This design was run with a modified .lib file in place of the original IHP SG13G2 PDK's. Gate delays, capacitances and power were changed (see the excerpt below), so these are not the results of the original IHP SG13G2. The PDK's .lef, .gds and wire RC files are unchanged.

## src/rtl/uart_line_writer_pkg.sv

```systemverilog
// Shared types and defaults for the UART line writer.
// State encoding, answer codes and a saturating counter helper.
package uart2vga_pkg;

  typedef enum logic [2:0] {
    S_ROW,
    S_PAY,
    S_CSUM,
    S_END,
    S_COMMIT,
    S_ANS
  } line_state_t;

  localparam logic [7:0] DEF_END_CODE = 8'hFF;
  localparam logic [7:0] DEF_ANS_OK   = 8'hAA;
  localparam logic [7:0] DEF_ANS_ERR  = 8'h55;

  function automatic logic [15:0] sat_inc16(input logic [15:0] v);
    return (v == 16'hFFFF) ? v : v + 16'd1;
  endfunction

endpackage

```

## src/rtl/uart_line_writer_buf.sv

```systemverilog
// Line payload store: byte-wide write port, pixel-wide read port.
// Pixel x sits at payload bits [x*BPP +: BPP], LSB-first across bytes.
module line_pack_buf #(
  parameter int PAY_BYTES = 240,
  parameter int BPP       = 3,
  parameter int AW        = 8,
  parameter int XW        = 10
) (
  input  logic           clk,
  input  logic           we_i,
  input  logic [AW-1:0]  waddr_i,
  input  logic [7:0]     wdata_i,
  input  logic [XW-1:0]  x_i,
  output logic [BPP-1:0] pix_o
);

  localparam int BAW = $clog2(PAY_BYTES);
  localparam int FW  = PAY_BYTES * 8;
  localparam int IW  = $clog2(FW);

  logic [7:0]    mem_q [PAY_BYTES];
  logic [FW-1:0] flat;
  logic [IW-1:0] idx;

  // Byte store, written while the payload streams in
  always_ff @(posedge clk) begin
    if (we_i) mem_q[BAW'(waddr_i)] <= wdata_i;
  end

  // Flatten bytes into one bit vector for pixel extraction
  always_comb begin
    flat = '0;
    for (int i = 0; i < PAY_BYTES; i++)
      flat[i*8 +: 8] = mem_q[i];
  end

  assign idx   = IW'(x_i) * IW'(BPP);
  assign pix_o = flat[idx +: BPP];

endmodule

```

## src/rtl/uart_line_writer.sv

```systemverilog
// Parses framed line packets from the UART and commits valid
// lines to the framebuffer, answering each packet with OK/ERR.
module uart_line_writer
  import uart2vga_pkg::*;
#(
  parameter int         WIDTH    = 640,
  parameter int         HEIGHT   = 480,
  parameter int         BPP      = 3,
  parameter logic [7:0] END_CODE = DEF_END_CODE,
  parameter logic [7:0] ANS_OK   = DEF_ANS_OK,
  parameter logic [7:0] ANS_ERR  = DEF_ANS_ERR,
  parameter int         TIMEOUT  = 1000000,
  localparam int ROW_W     = $clog2(HEIGHT),
  localparam int ADDR_W    = $clog2(WIDTH * HEIGHT),
  localparam int ROW_BYTES = (ROW_W + 7) / 8,
  localparam int PAY_BYTES = (WIDTH * BPP + 7) / 8
) (
  input  logic              clk,
  input  logic              rst,
  input  logic [7:0]        rx_data,
  input  logic              rx_valid,
  output logic [7:0]        tx_data,
  output logic              tx_valid,
  input  logic              tx_ready,
  output logic [ADDR_W-1:0] fb_addr,
  output logic [BPP-1:0]    fb_data,
  output logic              fb_we,
  input  logic              fb_ready,
  output logic              busy,
  output logic              line_done,
  output logic [15:0]       err_cnt
);

  localparam int RBW   = ROW_BYTES * 8;
  localparam int XW    = $clog2(WIDTH);
  localparam int CNT_W = $clog2(PAY_BYTES + ROW_BYTES + 1);
  localparam int TMO_W = $clog2(TIMEOUT + 1) + 1;

  line_state_t       state_q, state_d;
  logic [CNT_W-1:0]  cnt_q, cnt_d;
  logic [RBW-1:0]    row_q, row_d;
  logic [7:0]        csum_q, csum_d;
  logic              bad_q, bad_d;
  logic [TMO_W-1:0]  tmo_q, tmo_d;
  logic [XW-1:0]     x_q, x_d;
  logic [ADDR_W-1:0] base_q, base_d;
  logic              ok_q, ok_d;
  logic [15:0]       err_q, err_d;
  logic              done_q, done_d;
  logic              acc, run, err_ev, wr_en;
  logic [BPP-1:0]    pix;

  line_pack_buf #(
    .PAY_BYTES(PAY_BYTES),
    .BPP      (BPP),
    .AW       (CNT_W),
    .XW       (XW)
  ) u_buf (
    .clk    (clk),
    .we_i   (wr_en),
    .waddr_i(cnt_q),
    .wdata_i(rx_data),
    .x_i    (x_q),
    .pix_o  (pix)
  );

  assign acc = rx_valid & (state_q inside {S_ROW, S_PAY, S_CSUM, S_END});

  // State and datapath registers
  always_ff @(posedge clk) begin
    if (rst) begin
      state_q <= S_ROW;
      cnt_q   <= '0;
      row_q   <= '0;
      csum_q  <= '0;
      bad_q   <= 1'b0;
      tmo_q   <= '0;
      x_q     <= '0;
      base_q  <= '0;
      ok_q    <= 1'b0;
      err_q   <= '0;
      done_q  <= 1'b0;
    end else begin
      state_q <= state_d;
      cnt_q   <= cnt_d;
      row_q   <= row_d;
      csum_q  <= csum_d;
      bad_q   <= bad_d;
      tmo_q   <= tmo_d;
      x_q     <= x_d;
      base_q  <= base_d;
      ok_q    <= ok_d;
      err_q   <= err_d;
      done_q  <= done_d;
    end
  end

  // Packet parsing, commit sequencing and idle timeout
  always_comb begin
    state_d = state_q;
    cnt_d   = cnt_q;
    row_d   = row_q;
    csum_d  = csum_q;
    bad_d   = bad_q;
    tmo_d   = tmo_q;
    x_d     = x_q;
    base_d  = base_q;
    ok_d    = ok_q;
    err_d   = err_q;
    done_d  = 1'b0;
    err_ev  = 1'b0;
    wr_en   = 1'b0;
    run     = 1'b0;
    unique case (state_q)
      S_ROW: begin
        run = (cnt_q != '0);
        if (rx_valid) begin
          row_d = RBW'({row_q, rx_data});
          if (cnt_q == CNT_W'(ROW_BYTES - 1)) begin
            state_d = S_PAY;
            cnt_d   = '0;
            csum_d  = '0;
          end else begin
            cnt_d = cnt_q + 1'b1;
          end
        end
      end
      S_PAY: begin
        run = 1'b1;
        if (rx_valid) begin
          wr_en  = 1'b1;
          csum_d = csum_q ^ rx_data;
          if (cnt_q == CNT_W'(PAY_BYTES - 1)) begin
            state_d = S_CSUM;
            cnt_d   = '0;
          end else begin
            cnt_d = cnt_q + 1'b1;
          end
        end
      end
      S_CSUM: begin
        run = 1'b1;
        if (rx_valid) begin
          bad_d   = (rx_data != csum_q);
          state_d = S_END;
        end
      end
      S_END: begin
        run = 1'b1;
        if (rx_valid) begin
          if (rx_data != END_CODE || 32'(row_q) >= HEIGHT || bad_q) begin
            state_d = S_ANS;
            ok_d    = 1'b0;
            err_ev  = 1'b1;
          end else begin
            state_d = S_COMMIT;
            x_d     = '0;
            base_d  = ADDR_W'(row_q) * ADDR_W'(WIDTH);
          end
        end
      end
      S_COMMIT: begin
        if (fb_ready) begin
          if (x_q == XW'(WIDTH - 1)) begin
            state_d = S_ANS;
            ok_d    = 1'b1;
            done_d  = 1'b1;
          end else begin
            x_d = x_q + 1'b1;
          end
        end
      end
      S_ANS: begin
        if (tx_ready) begin
          state_d = S_ROW;
          cnt_d   = '0;
        end
      end
      default: state_d = S_ROW;
    endcase
    if (acc) begin
      tmo_d = '0;
    end else if (TIMEOUT != 0 && run) begin
      if (tmo_q == TMO_W'(TIMEOUT - 1)) begin
        state_d = S_ANS;
        ok_d    = 1'b0;
        err_ev  = 1'b1;
        tmo_d   = '0;
        cnt_d   = '0;
      end else begin
        tmo_d = tmo_q + 1'b1;
      end
    end
    if (err_ev) err_d = sat_inc16(err_q);
  end

  // Output decode from the current state
  always_comb begin
    fb_we     = (state_q == S_COMMIT);
    fb_addr   = '0;
    fb_data   = '0;
    tx_valid  = (state_q == S_ANS);
    tx_data   = '0;
    if (fb_we) begin
      fb_addr = base_q + ADDR_W'(x_q);
      fb_data = pix;
    end
    if (tx_valid) tx_data = ok_q ? ANS_OK : ANS_ERR;
    busy      = (state_q != S_ROW) || (cnt_q != '0);
    line_done = done_q;
    err_cnt   = err_q;
  end

endmodule

```

## config.mk

```make
export PLATFORM = ihp-sg13g2
export DESIGN_NAME = uart_line_writer
export DESIGN_NICKNAME = d
export VERILOG_FILES = /design/src/rtl/uart_line_writer_pkg.sv /design/src/rtl/uart_line_writer_buf.sv /design/src/rtl/uart_line_writer.sv
export SDC_FILE = /design/constraint.sdc
export NUM_CORES = 2
export LEC_CHECK = 0
export BUFFER_PORTS_ARGS = -buffer_cell sg13g2_buf_4
export CORE_ASPECT_RATIO = 0.7
export CORE_MARGIN = 17
export CORE_UTILIZATION = 40
export CTS_CLUSTER_SIZE = 7
export DETAILED_ROUTE_END_ITERATION = 6
export LIB_FILES = /design/modified/sg13g2_stdcell_typ_1p20V_25C.lib
export SYNTH_ARGS = -nofsm -noshare
export SYNTH_HDL_FRONTEND = slang
export SYNTH_HIERARCHICAL = 1
export SYNTH_SLANG_ARGS = --single-unit
```

## constraint.sdc

```tcl
create_clock -name clk -period 2.8 [get_ports clk]
set_clock_uncertainty 0.15 [all_clocks]
set_input_delay 0.56 -clock clk [delete_from_list [all_inputs] [get_ports clk]]
set_output_delay 0.56 -clock clk [all_outputs]
set_load 0.05 [all_outputs]
```

## ihp-sg13g2_excerpts/config.mk

```make
# Excerpt of ihp-sg13g2/config.mk
# A value set with ?= is a default, which the design's own settings replace.
export DONT_USE_CELLS += \
sg13g2_lgcp_1 \
sg13g2_sighold \
sg13g2_slgcp_1 \
sg13g2_dfrbp_2
export IO_PLACER_V ?= Metal2
export IO_PLACER_H ?= Metal3
export CORE_MARGIN ?= 17.5
export PLACE_DENSITY ?= 0.65
export MIN_ROUTING_LAYER    ?= Metal2
export MAX_ROUTING_LAYER    ?= Metal5
```

## ihp-sg13g2_excerpts/tech.lef

```lef
# Excerpt of ihp-sg13g2/lef/sg13g2_tech.lef
LAYER Metal2
  TYPE ROUTING ;
  DIRECTION VERTICAL ;
  PITCH 0.48 ;
  WIDTH 0.20 ;
END Metal2
LAYER Metal3
  TYPE ROUTING ;
  DIRECTION HORIZONTAL ;
  PITCH 0.42 ;
  WIDTH 0.20 ;
END Metal3
LAYER Metal4
  TYPE ROUTING ;
  DIRECTION VERTICAL ;
  PITCH 0.48 ;
  WIDTH 0.20 ;
END Metal4
LAYER Metal5
  TYPE ROUTING ;
  DIRECTION HORIZONTAL ;
  PITCH 0.42 ;
  WIDTH 0.20 ;
END Metal5
# Excerpt of ihp-sg13g2/lef/sg13g2_stdcell.lef
SITE CoreSite
  CLASS CORE ;
  SIZE 0.48 BY 3.78 ;
END CoreSite
```

## ihp-sg13g2_excerpts/setRC.tcl

```tcl
# Excerpt of ihp-sg13g2/setRC.tcl
# kohm/um and pF/um, for estimates until the routed wires are extracted.
set_layer_rc -layer Metal2 -resistance 2.53519E-03 -capacitance 1.69121E-04
set_layer_rc -layer Metal3 -resistance 1.54329E-03 -capacitance 1.82832E-04
set_layer_rc -layer Metal4 -resistance 6.31424E-04 -capacitance 1.66454E-04
set_layer_rc -layer Metal5 -resistance 6.84051E-04 -capacitance 8.57431E-05
set_wire_rc -signal -resistance 2.07259E-03 -capacitance 1.73072E-04
set_wire_rc -clock -resistance 2.48603E-03 -capacitance 1.44812E-04
```

## ihp-sg13g2_excerpts/modified/cells.lib

```liberty
/* Modified .lib (not the original IHP SG13G2 values) */
/* An excerpt, not the whole library; the values are the modified ones that the flow read. Cells:
   for some kinds of gate, the type with the most total area after synthesis. It also covers part of
   the worst setup path after layout. Some of that path's arcs have their delay table, with only the
   index points near the path's slews and loads. Where several tables fit an arc's edges, the
   slowest sets its delay; tables that set no delay on this path are left out. Further tables are
   examples, with their first few index points only. Other cells, attributes and tables are omitted.
   */
/* /design/modified/sg13g2_stdcell_typ_1p20V_25C.lib (modified) */
library (sg13g2_stdcell_typ_1p20V_25C) {
  delay_model : table_lookup;
  capacitive_load_unit (1,pf);
  leakage_power_unit : "1pW";
  time_unit : "1ns";
  voltage_unit : "1V";
  nom_voltage : 1.2;
  power_lut_template (POWER_7x7ds1) {
    variable_1 : input_transition_time;
    variable_2 : total_output_net_capacitance;
  }
  lu_table_template (TIMING_DELAY_7x7ds1) {
    variable_1 : input_net_transition;
    variable_2 : total_output_net_capacitance;
  }
  power_lut_template (passive_POWER_7x1ds1) {
    variable_1 : input_transition_time;
  }
  cell (sg13g2_a21oi_1) {
    area : 9.072;
    cell_leakage_power : 157.978;
    pin (Y) {
      direction : "output";
      function : "!((A1*A2)+B1)";
      max_capacitance : 0.3;
    }
    pin (A1) {
      direction : "input";
      capacitance : 0.0030742;
    }
    pin (A2) {
      direction : "input";
      capacitance : 0.00311048;
    }
    pin (B1) {
      direction : "input";
      capacitance : 0.00293586;
    }
  }
  cell (sg13g2_a221oi_1) {
    area : 14.5152;
    pin (Y) {
      direction : "output";
      function : "!((A1*A2)+(B1*B2)+C1)";
      max_capacitance : 0.3;
      timing () {
        related_pin : "B1";
        timing_sense : negative_unate;
        timing_type : combinational;
        when : "(A1 * !A2 * B2 * !C1)";
        cell_rise (TIMING_DELAY_7x7ds1) {
          index_1 ("0.0186, 0.0966");
          index_2 ("0.001, 0.0234");
          values ( \
            "0.0935269, 0.290307", \
            "0.119663, 0.319431" \
          );
        }
      }
    }
    pin (A1) {
      direction : "input";
      capacitance : 0.00302588;
    }
    pin (A2) {
      direction : "input";
      capacitance : 0.00306252;
    }
    pin (B1) {
      direction : "input";
      capacitance : 0.00298302;
    }
    pin (B2) {
      direction : "input";
      capacitance : 0.003081;
    }
    pin (C1) {
      direction : "input";
      capacitance : 0.00291302;
    }
  }
  cell (sg13g2_and2_1) {
    area : 9.072;
    cell_leakage_power : 235.313;
    pin (X) {
      direction : "output";
      function : "(A*B)";
      max_capacitance : 0.3;
      timing () {
        related_pin : "A";
        timing_sense : positive_unate;
        timing_type : combinational;
        cell_rise (TIMING_DELAY_7x7ds1) {
          index_1 ("0.0186, 0.0966");
          index_2 ("0.001, 0.0234");
          values ( \
            "0.0550269, 0.112118", \
            "0.0817444, 0.139643" \
          );
        }
      }
    }
    pin (A) {
      direction : "input";
      capacitance : 0.00200862;
    }
    pin (B) {
      direction : "input";
      capacitance : 0.00200353;
    }
  }
  cell (sg13g2_buf_1) {
    area : 7.2576;
    cell_leakage_power : 99.2853;
    pin (X) {
      direction : "output";
      function : "A";
      max_capacitance : 0.3;
      internal_power () {
        related_pin : "A";
        rise_power (POWER_7x7ds1) {
          index_1 ("0.0186, 0.0966, 0.174");
          index_2 ("0.001, 0.0234, 0.039");
          values ( \
            "0.00308579, 0.00330719, 0.0033015", \
            "0.00293925, 0.00312072, 0.00316219", \
            "0.00295976, 0.00309289, 0.00309754" \
          );
        }
      }
    }
    pin (A) {
      direction : "input";
      capacitance : 0.00208232;
    }
  }
  cell (sg13g2_buf_8) {
    area : 23.5872;
    pin (X) {
      direction : "output";
      function : "A";
      max_capacitance : 2.4;
      timing () {
        related_pin : "A";
        timing_sense : positive_unate;
        timing_type : combinational;
        cell_rise (TIMING_DELAY_7x7ds1) {
          index_1 ("0.0186, 0.0966");
          index_2 ("0.001, 0.1872");
          values ( \
            "0.0312874, 0.0720782", \
            "0.05246, 0.0939092" \
          );
        }
      }
    }
    pin (A) {
      direction : "input";
      capacitance : 0.00788052;
    }
  }
  cell (sg13g2_dfrbpq_1) {
    area : 48.9888;
    cell_leakage_power : 678.986;
    pin (Q) {
      direction : "output";
      function : "IQ";
      max_capacitance : 0.3;
    }
    pin (CLK) {
      direction : "input";
      capacitance : 0.00246502;
      internal_power () {
        rise_power (passive_POWER_7x1ds1) {
          index_1 ("0.0186, 0.0966");
          values ( \
            "0.0100526, 0.00970106" \
          );
        }
      }
    }
    pin (D) {
      direction : "input";
      capacitance : 0.00126346;
    }
    pin (RESET_B) {
      direction : "input";
      capacitance : 0.00452713;
    }
    ff (IQ,IQN) {
      clear : "RESET_B'";
      clocked_on : "CLK";
      next_state : "D";
    }
  }
  cell (sg13g2_dfrbpq_2) {
    area : 50.8032;
    pin (Q) {
      direction : "output";
      function : "IQ";
      max_capacitance : 0.6;
      timing () {
        related_pin : "CLK";
        timing_sense : non_unate;
        timing_type : rising_edge;
        cell_rise (TIMING_DELAY_7x7ds1) {
          index_1 ("0.0186, 0.0966, 0.174");
          index_2 ("0.001, 0.0468");
          values ( \
            "0.113886, 0.162687", \
            "0.139419, 0.188214", \
            "0.156886, 0.20567" \
          );
        }
      }
    }
    pin (CLK) {
      direction : "input";
      capacitance : 0.00247336;
    }
    pin (D) {
      direction : "input";
      capacitance : 0.00126672;
    }
    pin (RESET_B) {
      direction : "input";
      capacitance : 0.00456634;
    }
    ff (IQ,IQN) {
      clear : "RESET_B'";
      clocked_on : "CLK";
      next_state : "D";
    }
  }
  cell (sg13g2_inv_1) {
    area : 5.4432;
    cell_leakage_power : 99.5451;
    pin (Y) {
      direction : "output";
      function : "!(A)";
      max_capacitance : 0.3;
      timing () {
        related_pin : "A";
        timing_sense : negative_unate;
        timing_type : combinational;
        cell_rise (TIMING_DELAY_7x7ds1) {
          index_1 ("0.0186, 0.0966, 0.174");
          index_2 ("0.001, 0.0234, 0.039");
          values ( \
            "0.0119275, 0.0492402, 0.0743195", \
            "0.0231034, 0.0738798, 0.0999584", \
            "0.0286864, 0.0933974, 0.122517" \
          );
        }
      }
    }
    pin (A) {
      direction : "input";
      capacitance : 0.00301082;
    }
  }
  cell (sg13g2_mux2_1) {
    area : 18.144;
    cell_leakage_power : 374.435;
    pin (X) {
      direction : "output";
      function : "(!S*A0)+(S*A1)";
      max_capacitance : 0.3;
      timing () {
        related_pin : "A0";
        timing_sense : positive_unate;
        timing_type : combinational;
        cell_rise (TIMING_DELAY_7x7ds1) {
          index_1 ("0.0186, 0.0966");
          index_2 ("0.001, 0.0234, 0.039");
          values ( \
            "0.0676534, 0.128128, 0.16614", \
            "0.0980647, 0.158824, 0.196918" \
          );
        }
      }
      internal_power () {
        related_pin : "S";
        rise_power (POWER_7x7ds1) {
          index_1 ("0.0186, 0.0966");
          index_2 ("0.001, 0.0234, 0.039");
          values ( \
            "0.00707988, 0.00737675, 0.0073982", \
            "0.00700864, 0.00729045, 0.007336" \
          );
        }
      }
    }
    pin (A0) {
      direction : "input";
      capacitance : 0.0030308;
    }
    pin (A1) {
      direction : "input";
      capacitance : 0.00314422;
    }
    pin (S) {
      direction : "input";
      capacitance : 0.00550484;
    }
  }
  cell (sg13g2_nand2_1) {
    area : 7.2576;
    cell_leakage_power : 143.805;
    pin (Y) {
      direction : "output";
      function : "!(A*B)";
      max_capacitance : 0.3;
    }
    pin (A) {
      direction : "input";
      capacitance : 0.00227988;
    }
    pin (B) {
      direction : "input";
      capacitance : 0.00235271;
    }
  }
  cell (sg13g2_nand3b_1) {
    area : 12.7008;
    pin (Y) {
      direction : "output";
      function : "!(!A_N*B*C)";
      max_capacitance : 0.3;
      timing () {
        related_pin : "C";
        timing_sense : negative_unate;
        timing_type : combinational;
        cell_rise (TIMING_DELAY_7x7ds1) {
          index_1 ("0.0966, 0.174, 0.3294");
          index_2 ("0.001, 0.0234");
          values ( \
            "0.0397612, 0.0895021", \
            "0.0511027, 0.112305", \
            "0.0662643, 0.148472" \
          );
        }
      }
    }
    pin (A_N) {
      direction : "input";
      capacitance : 0.00175582;
    }
    pin (B) {
      direction : "input";
      capacitance : 0.00234874;
    }
    pin (C) {
      direction : "input";
      capacitance : 0.00236197;
    }
  }
  cell (sg13g2_nor2_1) {
    area : 7.2576;
    cell_leakage_power : 105.313;
    pin (Y) {
      direction : "output";
      function : "!(A+B)";
      max_capacitance : 0.3;
    }
    pin (A) {
      direction : "input";
      capacitance : 0.00237173;
    }
    pin (B) {
      direction : "input";
      capacitance : 0.00227687;
    }
  }
  cell (sg13g2_nor4_1) {
    area : 10.8864;
    pin (Y) {
      direction : "output";
      function : "!(A+B+C+D)";
      max_capacitance : 0.3;
      timing () {
        related_pin : "C";
        timing_sense : negative_unate;
        timing_type : combinational;
        cell_fall (TIMING_DELAY_7x7ds1) {
          index_1 ("0.0186, 0.0966, 0.174");
          index_2 ("0.001, 0.0234, 0.039");
          values ( \
            "0.0175241, 0.0483393, 0.0692154", \
            "0.0355108, 0.0767022, 0.0989826", \
            "0.0457549, 0.0984192, 0.124192" \
          );
        }
      }
    }
    pin (A) {
      direction : "input";
      capacitance : 0.00232966;
    }
    pin (B) {
      direction : "input";
      capacitance : 0.00234234;
    }
    pin (C) {
      direction : "input";
      capacitance : 0.00231842;
    }
    pin (D) {
      direction : "input";
      capacitance : 0.00220942;
    }
  }
  cell (sg13g2_o21ai_1) {
    area : 9.072;
    cell_leakage_power : 139.304;
    pin (Y) {
      direction : "output";
      function : "!((A1+A2)*B1)";
      max_capacitance : 0.3;
      timing () {
        related_pin : "A1";
        timing_sense : negative_unate;
        timing_type : combinational;
        cell_rise (TIMING_DELAY_7x7ds1) {
          index_1 ("0.0186, 0.0966, 0.174");
          index_2 ("0.001, 0.0234");
          values ( \
            "0.0427786, 0.143121", \
            "0.0610229, 0.16386", \
            "0.0728858, 0.18161" \
          );
        }
      }
    }
    pin (A1) {
      direction : "input";
      capacitance : 0.00316926;
    }
    pin (A2) {
      direction : "input";
      capacitance : 0.00314016;
    }
    pin (B1) {
      direction : "input";
      capacitance : 0.00301705;
    }
  }
  cell (sg13g2_or2_1) {
    area : 9.072;
    cell_leakage_power : 110.299;
    pin (X) {
      direction : "output";
      function : "(A+B)";
      max_capacitance : 0.3;
      timing () {
        related_pin : "A";
        timing_sense : positive_unate;
        timing_type : combinational;
        cell_rise (TIMING_DELAY_7x7ds1) {
          index_1 ("0.0186, 0.0966");
          index_2 ("0.001, 0.0234, 0.039");
          values ( \
            "0.0546757, 0.118671, 0.160801", \
            "0.0907245, 0.155227, 0.197409" \
          );
        }
      }
    }
    pin (A) {
      direction : "input";
      capacitance : 0.00237;
    }
    pin (B) {
      direction : "input";
      capacitance : 0.00220524;
    }
  }
  cell (sg13g2_tiehi) {
    area : 7.2576;
    cell_leakage_power : 49.9368;
    pin (L_HI) {
      direction : "output";
      function : "1";
    }
  }
  cell (sg13g2_xnor2_1) {
    area : 14.5152;
    cell_leakage_power : 194.767;
    pin (Y) {
      direction : "output";
      function : "!(A^B)";
      max_capacitance : 0.3;
      timing () {
        related_pin : "A";
        timing_sense : non_unate;
        timing_type : combinational;
        cell_fall (TIMING_DELAY_7x7ds1) {
          index_1 ("0.0186, 0.0966");
          index_2 ("0.001, 0.0234, 0.039");
          values ( \
            "0.0387557, 0.114964, 0.166695", \
            "0.0617252, 0.144426, 0.196633" \
          );
        }
      }
    }
    pin (A) {
      direction : "input";
      capacitance : 0.00421634;
    }
    pin (B) {
      direction : "input";
      capacitance : 0.00381623;
    }
  }
}
```

The following results are with the modified .lib, not the original.
Word-level counts from Yosys, hierarchy flattened
Memory sizes are Yosys's and may differ from the RTL's.
Cells that the tools add are included.
Widths: inputs -> output; s select.
{ "word_totals": {"regBits": 97, "ramBits": 1920, "input_bits": 13, "out_inout_bits": 50, "mem_count": 1} }
{ "memory_table": {"columns": ["memory", "depth", "width", "read_ports", "rd_ports_with_merged_regs", "write_ports", "line_no", "rtl"], "rows": [
  ["u_buf.mem_q", 240, 8, 240, 0, 1, "uart_line_writer_buf.sv:21", "logic [7:0] mem_q [PAY_BYTES];"]
]} }
{ "classes": {"addsub": 5, "multipliers": 2, "n_lt_le_gt_ge": 1, "eq_ne": 19, "n_shift": 1, "muxes": 57, "bitwise": 6, "n_reduce_logical": 18} }
{ "op_table": {"columns": ["op", "n"], "rows": [
  ["$shiftx 1920x12->3", 1],
  ["$mux 8", 13],
  ["$mux 10", 4],
  ["$mux 3", 13],
  ["$pmux 8 s3", 1],
  ["$add 21x1->21 const B", 1],
  ["$eq 21x20->1 const B", 1],
  ["$mux 21", 1],
  ["$pmux 10 s2", 1],
  ["$add 19x10->19", 1],
  ["$mux 1", 19],
  ["$mux 19", 1],
  ["$pmux 3 s6", 1],
  ["$add 16x1->16 const B", 1],
  ["$eq 16x16->1 const B", 1],
  ["$ge 16x9->1 const B", 1],
  ["$mul 16x3->12 const B", 1],
  ["$pmux 8 s2", 1],
  ["$mul 10x2->11 const B", 1],
  ["$add 10x1->10 const B", 1],
  ["$eq 10x10->1 const B", 1],
  ["$ne 2x2->1 const B", 5],
  ["$add 8x1->8 const B", 1],
  ["$eq 8x1->1 const B", 1],
  ["other kinds (23)", 36]
]} }

Logic depth before layout (Yosys ltp)
{ "depth": {"depth_word": 10, "ltp_mapped": 24, "ltp_nobuf": 12} }

Hierarchy
Netlist, hierarchy kept.
{ "modules_own_cells": {"columns": ["module", "instances", "cells_per_inst", "area_per_inst_um2", "seq_area_each_um2"], "rows": [
  ["line_pack_buf", 1, 11229, 225723.9, 94058.5],
  ["uart_line_writer", 1, 765, 11399.2, 4751.9]
]} }

Least setup slack after synthesis
No wires, ideal clock.
{ "synth_timing": {"path_type": "reg-to-output", "from": "register x_q[0]", "to": "output fb_data[1]", "t_arrival_ns": 1.566, "slack_ns": 0.524, "stages_incl_launch_ff": 17, "path_buffers": 9, "path_cell_list": "dfrbpq_1 buf_8 buf_8 buf_8 buf_4 buf_4 buf_8 buf_8 buf_4 buf_4 mux4_1 mux4_1 mux4_1 a221oi_1 or2_1 o21ai_1 and2_1"} }
{ "synth_between": {"elab_chain_len": 3} }
{ "synth_lines": {"columns": ["item", "line_no", "rtl"], "rows": [
  ["from (decl)", "uart_line_writer.sv:45", "logic [XW-1:0] x_q, x_d;"],
  ["from (signal assigned)", "uart_line_writer.sv:78", "x_q <= '0;"],
  ["from (signal assigned)", "uart_line_writer.sv:90", "x_q <= x_d;"],
  ["$mul 10x2->11", "uart_line_writer_buf.sv:37", "assign idx = IW'(x_i) * IW'(BPP);"],
  ["$shiftx 1920x12->3", "uart_line_writer_buf.sv:38", "assign pix_o = flat[idx +: BPP];"],
  ["named net pix[1]", "uart_line_writer.sv:51", "logic [BPP-1:0] pix;"],
  ["$mux 3", "uart_line_writer.sv:204", "if (fb_we) begin"],
  ["to (decl)", "uart_line_writer.sv:26", "output logic [BPP-1:0] fb_data,"]
]} }
The timed path passes the listed nets, and every way through them passes these cells.

Worst setup path after layout
{ "layout_timing": {"from": "register x_q[1]", "to": "output fb_data[2]"} }
The elaborated chain is that of the path after synthesis.

Cells and area after synthesis, for the excerpt's cell types
{ "synth_cell_usage": {"columns": ["lib_cell", "n", "total_area_um2"], "rows": [
  ["dfrbpq_1", 2017, 98810.4],
  ["mux2_1", 2341, 42475.1],
  ["buf_1", 1553, 11271.1],
  ["o21ai_1", 616, 5588.4],
  ["nand2_1", 649, 4710.2],
  ["nor2_1", 601, 4361.8],
  ["a21oi_1", 461, 4182.2],
  ["buf_8", 150, 3538.1],
  ["a221oi_1", 243, 3527.2],
  ["and2_1", 155, 1406.2],
  ["nor4_1", 115, 1251.9],
  ["or2_1", 87, 789.3],
  ["xnor2_1", 47, 682.2],
  ["inv_1", 108, 587.9],
  ["nand3b_1", 28, 355.6],
  ["tiehi", 2, 14.5],
  ["other types (26)", 2821, 53571.1],
  ["total", 11994, 237123.1]
]} }

Cell delays on the worst setup path of the routed design
Extracted parasitics: loads include the wires, and delays are computed at the effective capacitance, not at the whole load.
{ "layout_path_start": {"path_type": "reg-to-output", "launch_clock_arrival_ns": 0.2369} }
{ "layout_path_arcs": {"columns": ["lib_cell", "arc", "edges", "wire_delay_in_ns", "input_slew_ns", "output_load_pF", "arc_delay_ns"], "rows": [
  ["dfrbpq_2", "CLK to Q", "rise to rise", 0.0000, 0.0126, 0.0310, 0.1436],
  ["buf_8", "A to X", "rise to rise", 0.0005, 0.0502, 0.0296, 0.0460],
  ["buf_4", "A to X", "rise to rise", 0.0005, 0.0161, 0.1006, 0.0809],
  ["xnor2_1", "A to Y", "rise to fall", 0.0006, 0.0628, 0.0220, 0.1267],
  ["buf_1", "A to X", "fall to fall", 0.0001, 0.1157, 0.0125, 0.0669],
  ["buf_2", "A to X", "fall to fall", 0.0001, 0.0275, 0.0409, 0.0662],
  ["buf_1", "A to X", "fall to fall", 0.0008, 0.0420, 0.0775, 0.1325],
  ["nor3_1", "A to Y", "fall to rise", 0.0009, 0.1362, 0.0322, 0.2342],
  ["buf_2", "A to X", "rise to rise", 0.0002, 0.2541, 0.0855, 0.1440],
  ["a22oi_1", "A1 to Y", "rise to fall", 0.0068, 0.1017, 0.0057, 0.0978],
  ["a21oi_1", "A2 to Y", "fall to rise", 0.0001, 0.0688, 0.0044, 0.0918],
  ["nor4_1", "C to Y", "rise to fall", 0.0000, 0.0785, 0.0084, 0.0442],
  ["buf_2", "A to X", "fall to fall", 0.0001, 0.0391, 0.0113, 0.0472],
  ["a221oi_1", "B1 to Y", "fall to rise", 0.0002, 0.0169, 0.0233, 0.2887],
  ["buf_4", "A to X", "rise to rise", 0.0006, 0.3379, 0.0542, 0.1310],
  ["a22oi_1", "A1 to Y", "rise to fall", 0.0035, 0.0449, 0.0297, 0.1759],
  ["nand3b_1", "C to Y", "fall to rise", 0.0011, 0.1844, 0.0160, 0.0939],
  ["buf_4", "A to X", "rise to rise", 0.0004, 0.0713, 0.0164, 0.0625],
  ["and2_1", "A to X", "rise to rise", 0.0004, 0.0196, 0.0046, 0.0646],
  ["buf_4", "A to X", "rise to rise", 0.0000, 0.0268, 0.0524, 0.0651]
]} }
{ "layout_path_end": {"t_arrival_ns": 2.4584, "t_required_ns": 2.0900, "slack_ns": -0.3684} }

The following results are with the modified .lib, not the original.
==> results.cfg <==
[routing]
detailedRoute.firstIterationViolations = 9289
post_drt_wl_per_cell_um = 51.5
detail_route.vias_per_cell = 7.30
detailroute.wirelength.metal4_mm = 55.5
metal3_wire_len_mm = 381
drt_pass1_iterations = 6
antenna_violating_nets_post_route = 0
wire_length_reported_by_the_detailed_router_mm = 742
routed-via-count = 105000
route.detailed.drc = 0
drt-metal2-wl_mm = 278

[setup_path]
startpoint_type = register
crit_arrival_ps = 2460
timing.critical_path.fanout_max = 8
crit_required_ps = 2090
class_of_the_most_critical_setup_path = reg2out
timing.critical_path.to_type = output pin
timing.reg2reg.worst_path_depth = 9

[timing]
holdWs_ps = 49.0
min_period_over_period_pct = 113
max_freq_mhz = 316
timing.slew.headroom_pct = 72.7
finalMaxSlewViolations = 0
unrepaired_setup_endpoints_after_global_routing = yes
number_of_endpoints_failing_setup_at_the_final_stage = 3
report.final.hold_viol_count = 0
fanout_violations = 2
final.min_clock_period_ps = 3170
worst_slew_pin_slew_ps = 684
postLayoutSetupSlackWorst_ps = -368

[synthesis]
synth.yosys.warnings = 4
netlist_area_um2 = 237000
synth_area_per_cell_um2 = 19.8
ys_ff_latch = 2017
synth.yosys.seq_area_share_pct = 41.7
synthDistinctLibCells = 42
ys_dominant_reg_cell = dfrbpq_1
synthesis.instances = 12000

[die]
die_w_um = 954
std_cell_rows = 169
fp.dieArea_um2 = 647000
initial_utilization_pct = 40.4
num_io_pins = 63
chipHeight_um = 678
core_um2 = 588000
tapCellCount = 0

[power]
worst_ir_drop_vdd_uv = 9950
power_per_cell_area_nw_per_um2 = 214
pwr-share-comb_pct = 2.0
clkPwrFrac_pct = 35.9
sw_frac_of_total_pct = 18.5
power.switching_mw = 10.6
p_seq_share_pct = 62.1
power.static_leakage_nw = 19900
intPower_mw = 46.9

[finish]
final_layout_size_suffix_gt1_share_pct = 9.33
stdcell_count = 14400
final_area_um2 = 269000
layout.filler_cells = 33000
syn_to_final_growth_pct = 13.5
final_net_count = 14400
ff_latch_area_um2 = 98800
multi_input_area_um2 = 116000

[clock_tree]
cts-root-to-sink-buffers = 4
cts_tree = done
cts_num_sinks = 2017
number_of_levels_the_h_tree_was_split_into = 6
cts_root_buf = buf_16
cts_inserted_buffers = 362
clk-insertion-delay-late_ps = 240
cts_hold_buffers = 0
clk_pin_slew_ps = 10

[placed_design]
gp_congestion = 0.613
dp.cells = 13900
post-dp-hpwl_mm = 586
dpl_cell_area_um2 = 249000
placement.io_buffers = 62

[global_route]
track_usage_pct = 14.1
grt-ovfl-total = 0
grt_start_max_net_pins = 9
via_count_of_the_first_global_routing_pass = 105000
grt_antenna_before_repair = 7
first_pass_grt_wire_length_mm = 1000

[worst_hold_path]
whs_path_depth = 2
worst_hold_path_type = reg2reg

[status]
outcome = complete, but fails checks
failing_checks = fanout limit, setup timing

[run]
max_cap_viol_count = 0
-- metal layers --
metal   global-route usage (%)  part of all wire (%)
Metal2                    25.9                    37
Metal3                    27.0                    51
Metal5                    1.58                   3.7
Metal4                    1.50                   7.5
-- cells by family (layout without fill, tap and decap cells) --
| group | count (synthesis) | in the layout | synth area share (%) |
|---|---|---|---|
| other | 2 | 2027 | 0.00612 |
| multiplexers | 3171 | 3171 | 31.2 |
| AO/OA/AOI/OAI | 1660 | 1660 | 7.24 |
| buffers and inverters | 2349 | 2740 | 9.42 |
| AND/OR/NAND/NOR | 2713 | 2713 | 9.92 |
| XOR/XNOR | 82 | 82 | 0.502 |
| flip-flops | 2017 | 2017 | 41.7 |
-- cell type report --
type / count / area share, %
diodes: 10 / 0.0202
clock buffers: 394 / 6.63
clock inverters: 1 / 0.00404
inverters: 112 / 0.231
multi-input cells: 7626 / 43.2
flip-flops and latches: 2017 / 36.7
tie cells: 2017 / 5.44
repair buffers: 2233 / 7.78
-- cell usage after synthesis (31+ instances only) --
library cell	n	area, µm²
nor3_1	154	1400
a22oi_1	263	2850
buf_1	1553	11300
nand2b_1	233	2110
o21ai_1	616	5590
nor2_1	601	4360
or2_1	87	789
nand3_1	323	2930
xnor2_1	47	682
a221oi_1	243	3530
buf_8	150	3540
nand4_1	100	1090
nor2b_1	127	1150
a21oi_1	461	4180
nand2_1	649	4710
and4_1	31	450
and2_1	155	1410
inv_1	108	588
buf_2	199	1810
mux4_1	830	31600
mux2_1	2341	42500
xor2_1	35	508
a21o_1	62	787
dfrbpq_1	2017	98800
nor4_1	115	1250
buf_4	327	4750
-- stage by stage --
stage	worst slack (ps)	power (mW)	utilization, %	TNS [ps]
floorplan	524	36.5	-	0
finish	-368	57.5	45.8	-791
global route	-558	58.5	45.8	-1370
CTS	-437	57.2	45.7	-1260
global placement	-448	36.9	42.4	-771
detailed placement	-452	36.9	42.4	-792
-- path summary, 6_finish.rpt --
kind,to,start,slack [ps]
max,fb_data[2],x_q[1]$_SDFFE_PP0P_,-370
min,u_buf/mem_q[2][3]$_DFFE_PP_,u_buf/mem_q[2][3]$_DFFE_PP_,50
max reg2reg,u_buf/mem_q[161][6]$_DFFE_PP_,state_q[2]$_SDFF_PP0_,930
min reg2reg,u_buf/mem_q[2][3]$_DFFE_PP_,u_buf/mem_q[2][3]$_DFFE_PP_,50
-- state kept, by name (all words and copies together) (netlist names), 3 cells and up --
register,flops
u_buf/mem_q,1920
base_q,12
state_q,3
err_cnt,16
row_q,16
tmo_q,21
csum_q,8
cnt_q,8
x_q,10
-- power by group through the flow --
stage	Combinational [mW]	Clock (mW)	Sequential (mW)
2_1_floorplan	0.640	0	35.8
3_3_place_gp	1.05	0	35.9
3_5_place_dp	1.05	0	35.9
4_1_cts	1.06	20.4	35.7
5_1_grt	1.24	21.5	35.7
6_report	1.12	20.7	35.7
-- repair_timing --
item	in CTS	in global routing
endpoints found under the setup margin	3	3
gates resized for setup	160	149
setup buffers	60	32
pin swaps	62	57
-- cell usage in the layout (no fill, tap or decap), types with 30 or more instances in the layout --
cell type  Yosys  layout
o21ai_1      616     616
nand2b_1     233     232
a21o_1        62      62
mux2_1      2341    2338
a21oi_1      461     447
buf_8        150      88
dfrbpq_1    2017    2011
nor4_1       115     106
inv_1        108     107
xor2_1        35      35
nor2_1       601     594
nand4_1      100     100
nand3_1      323     323
buf_2        199     462
or2_1         87      87
buf_16         8     405
nor2b_1      127     121
and2_1       155     152
tiehi          2    2017
buf_1       1553    1394
a22oi_1      263     263
xnor2_1       47      47
a221oi_1     243     243
nand2_1      649     643
nor3_1       154     151
and4_1        31      30
mux4_1       830     830
buf_4        327     278
-- critical path, stage by stage (launching register included) --
cell and delay [ps]:
dfrbpq_2 140, buf_8 50, buf_4 80, xnor2_1 130, buf_1 70, buf_2 70, buf_1 130, nor3_1 230
buf_2 140, a22oi_1 100, a21oi_1 90, nor4_1 40, buf_2 50, a221oi_1 290, buf_4 130, a22oi_1 180
nand3b_1 90, buf_4 60, and2_1 60, buf_4 70
Power figures use the tool's default switching activity.
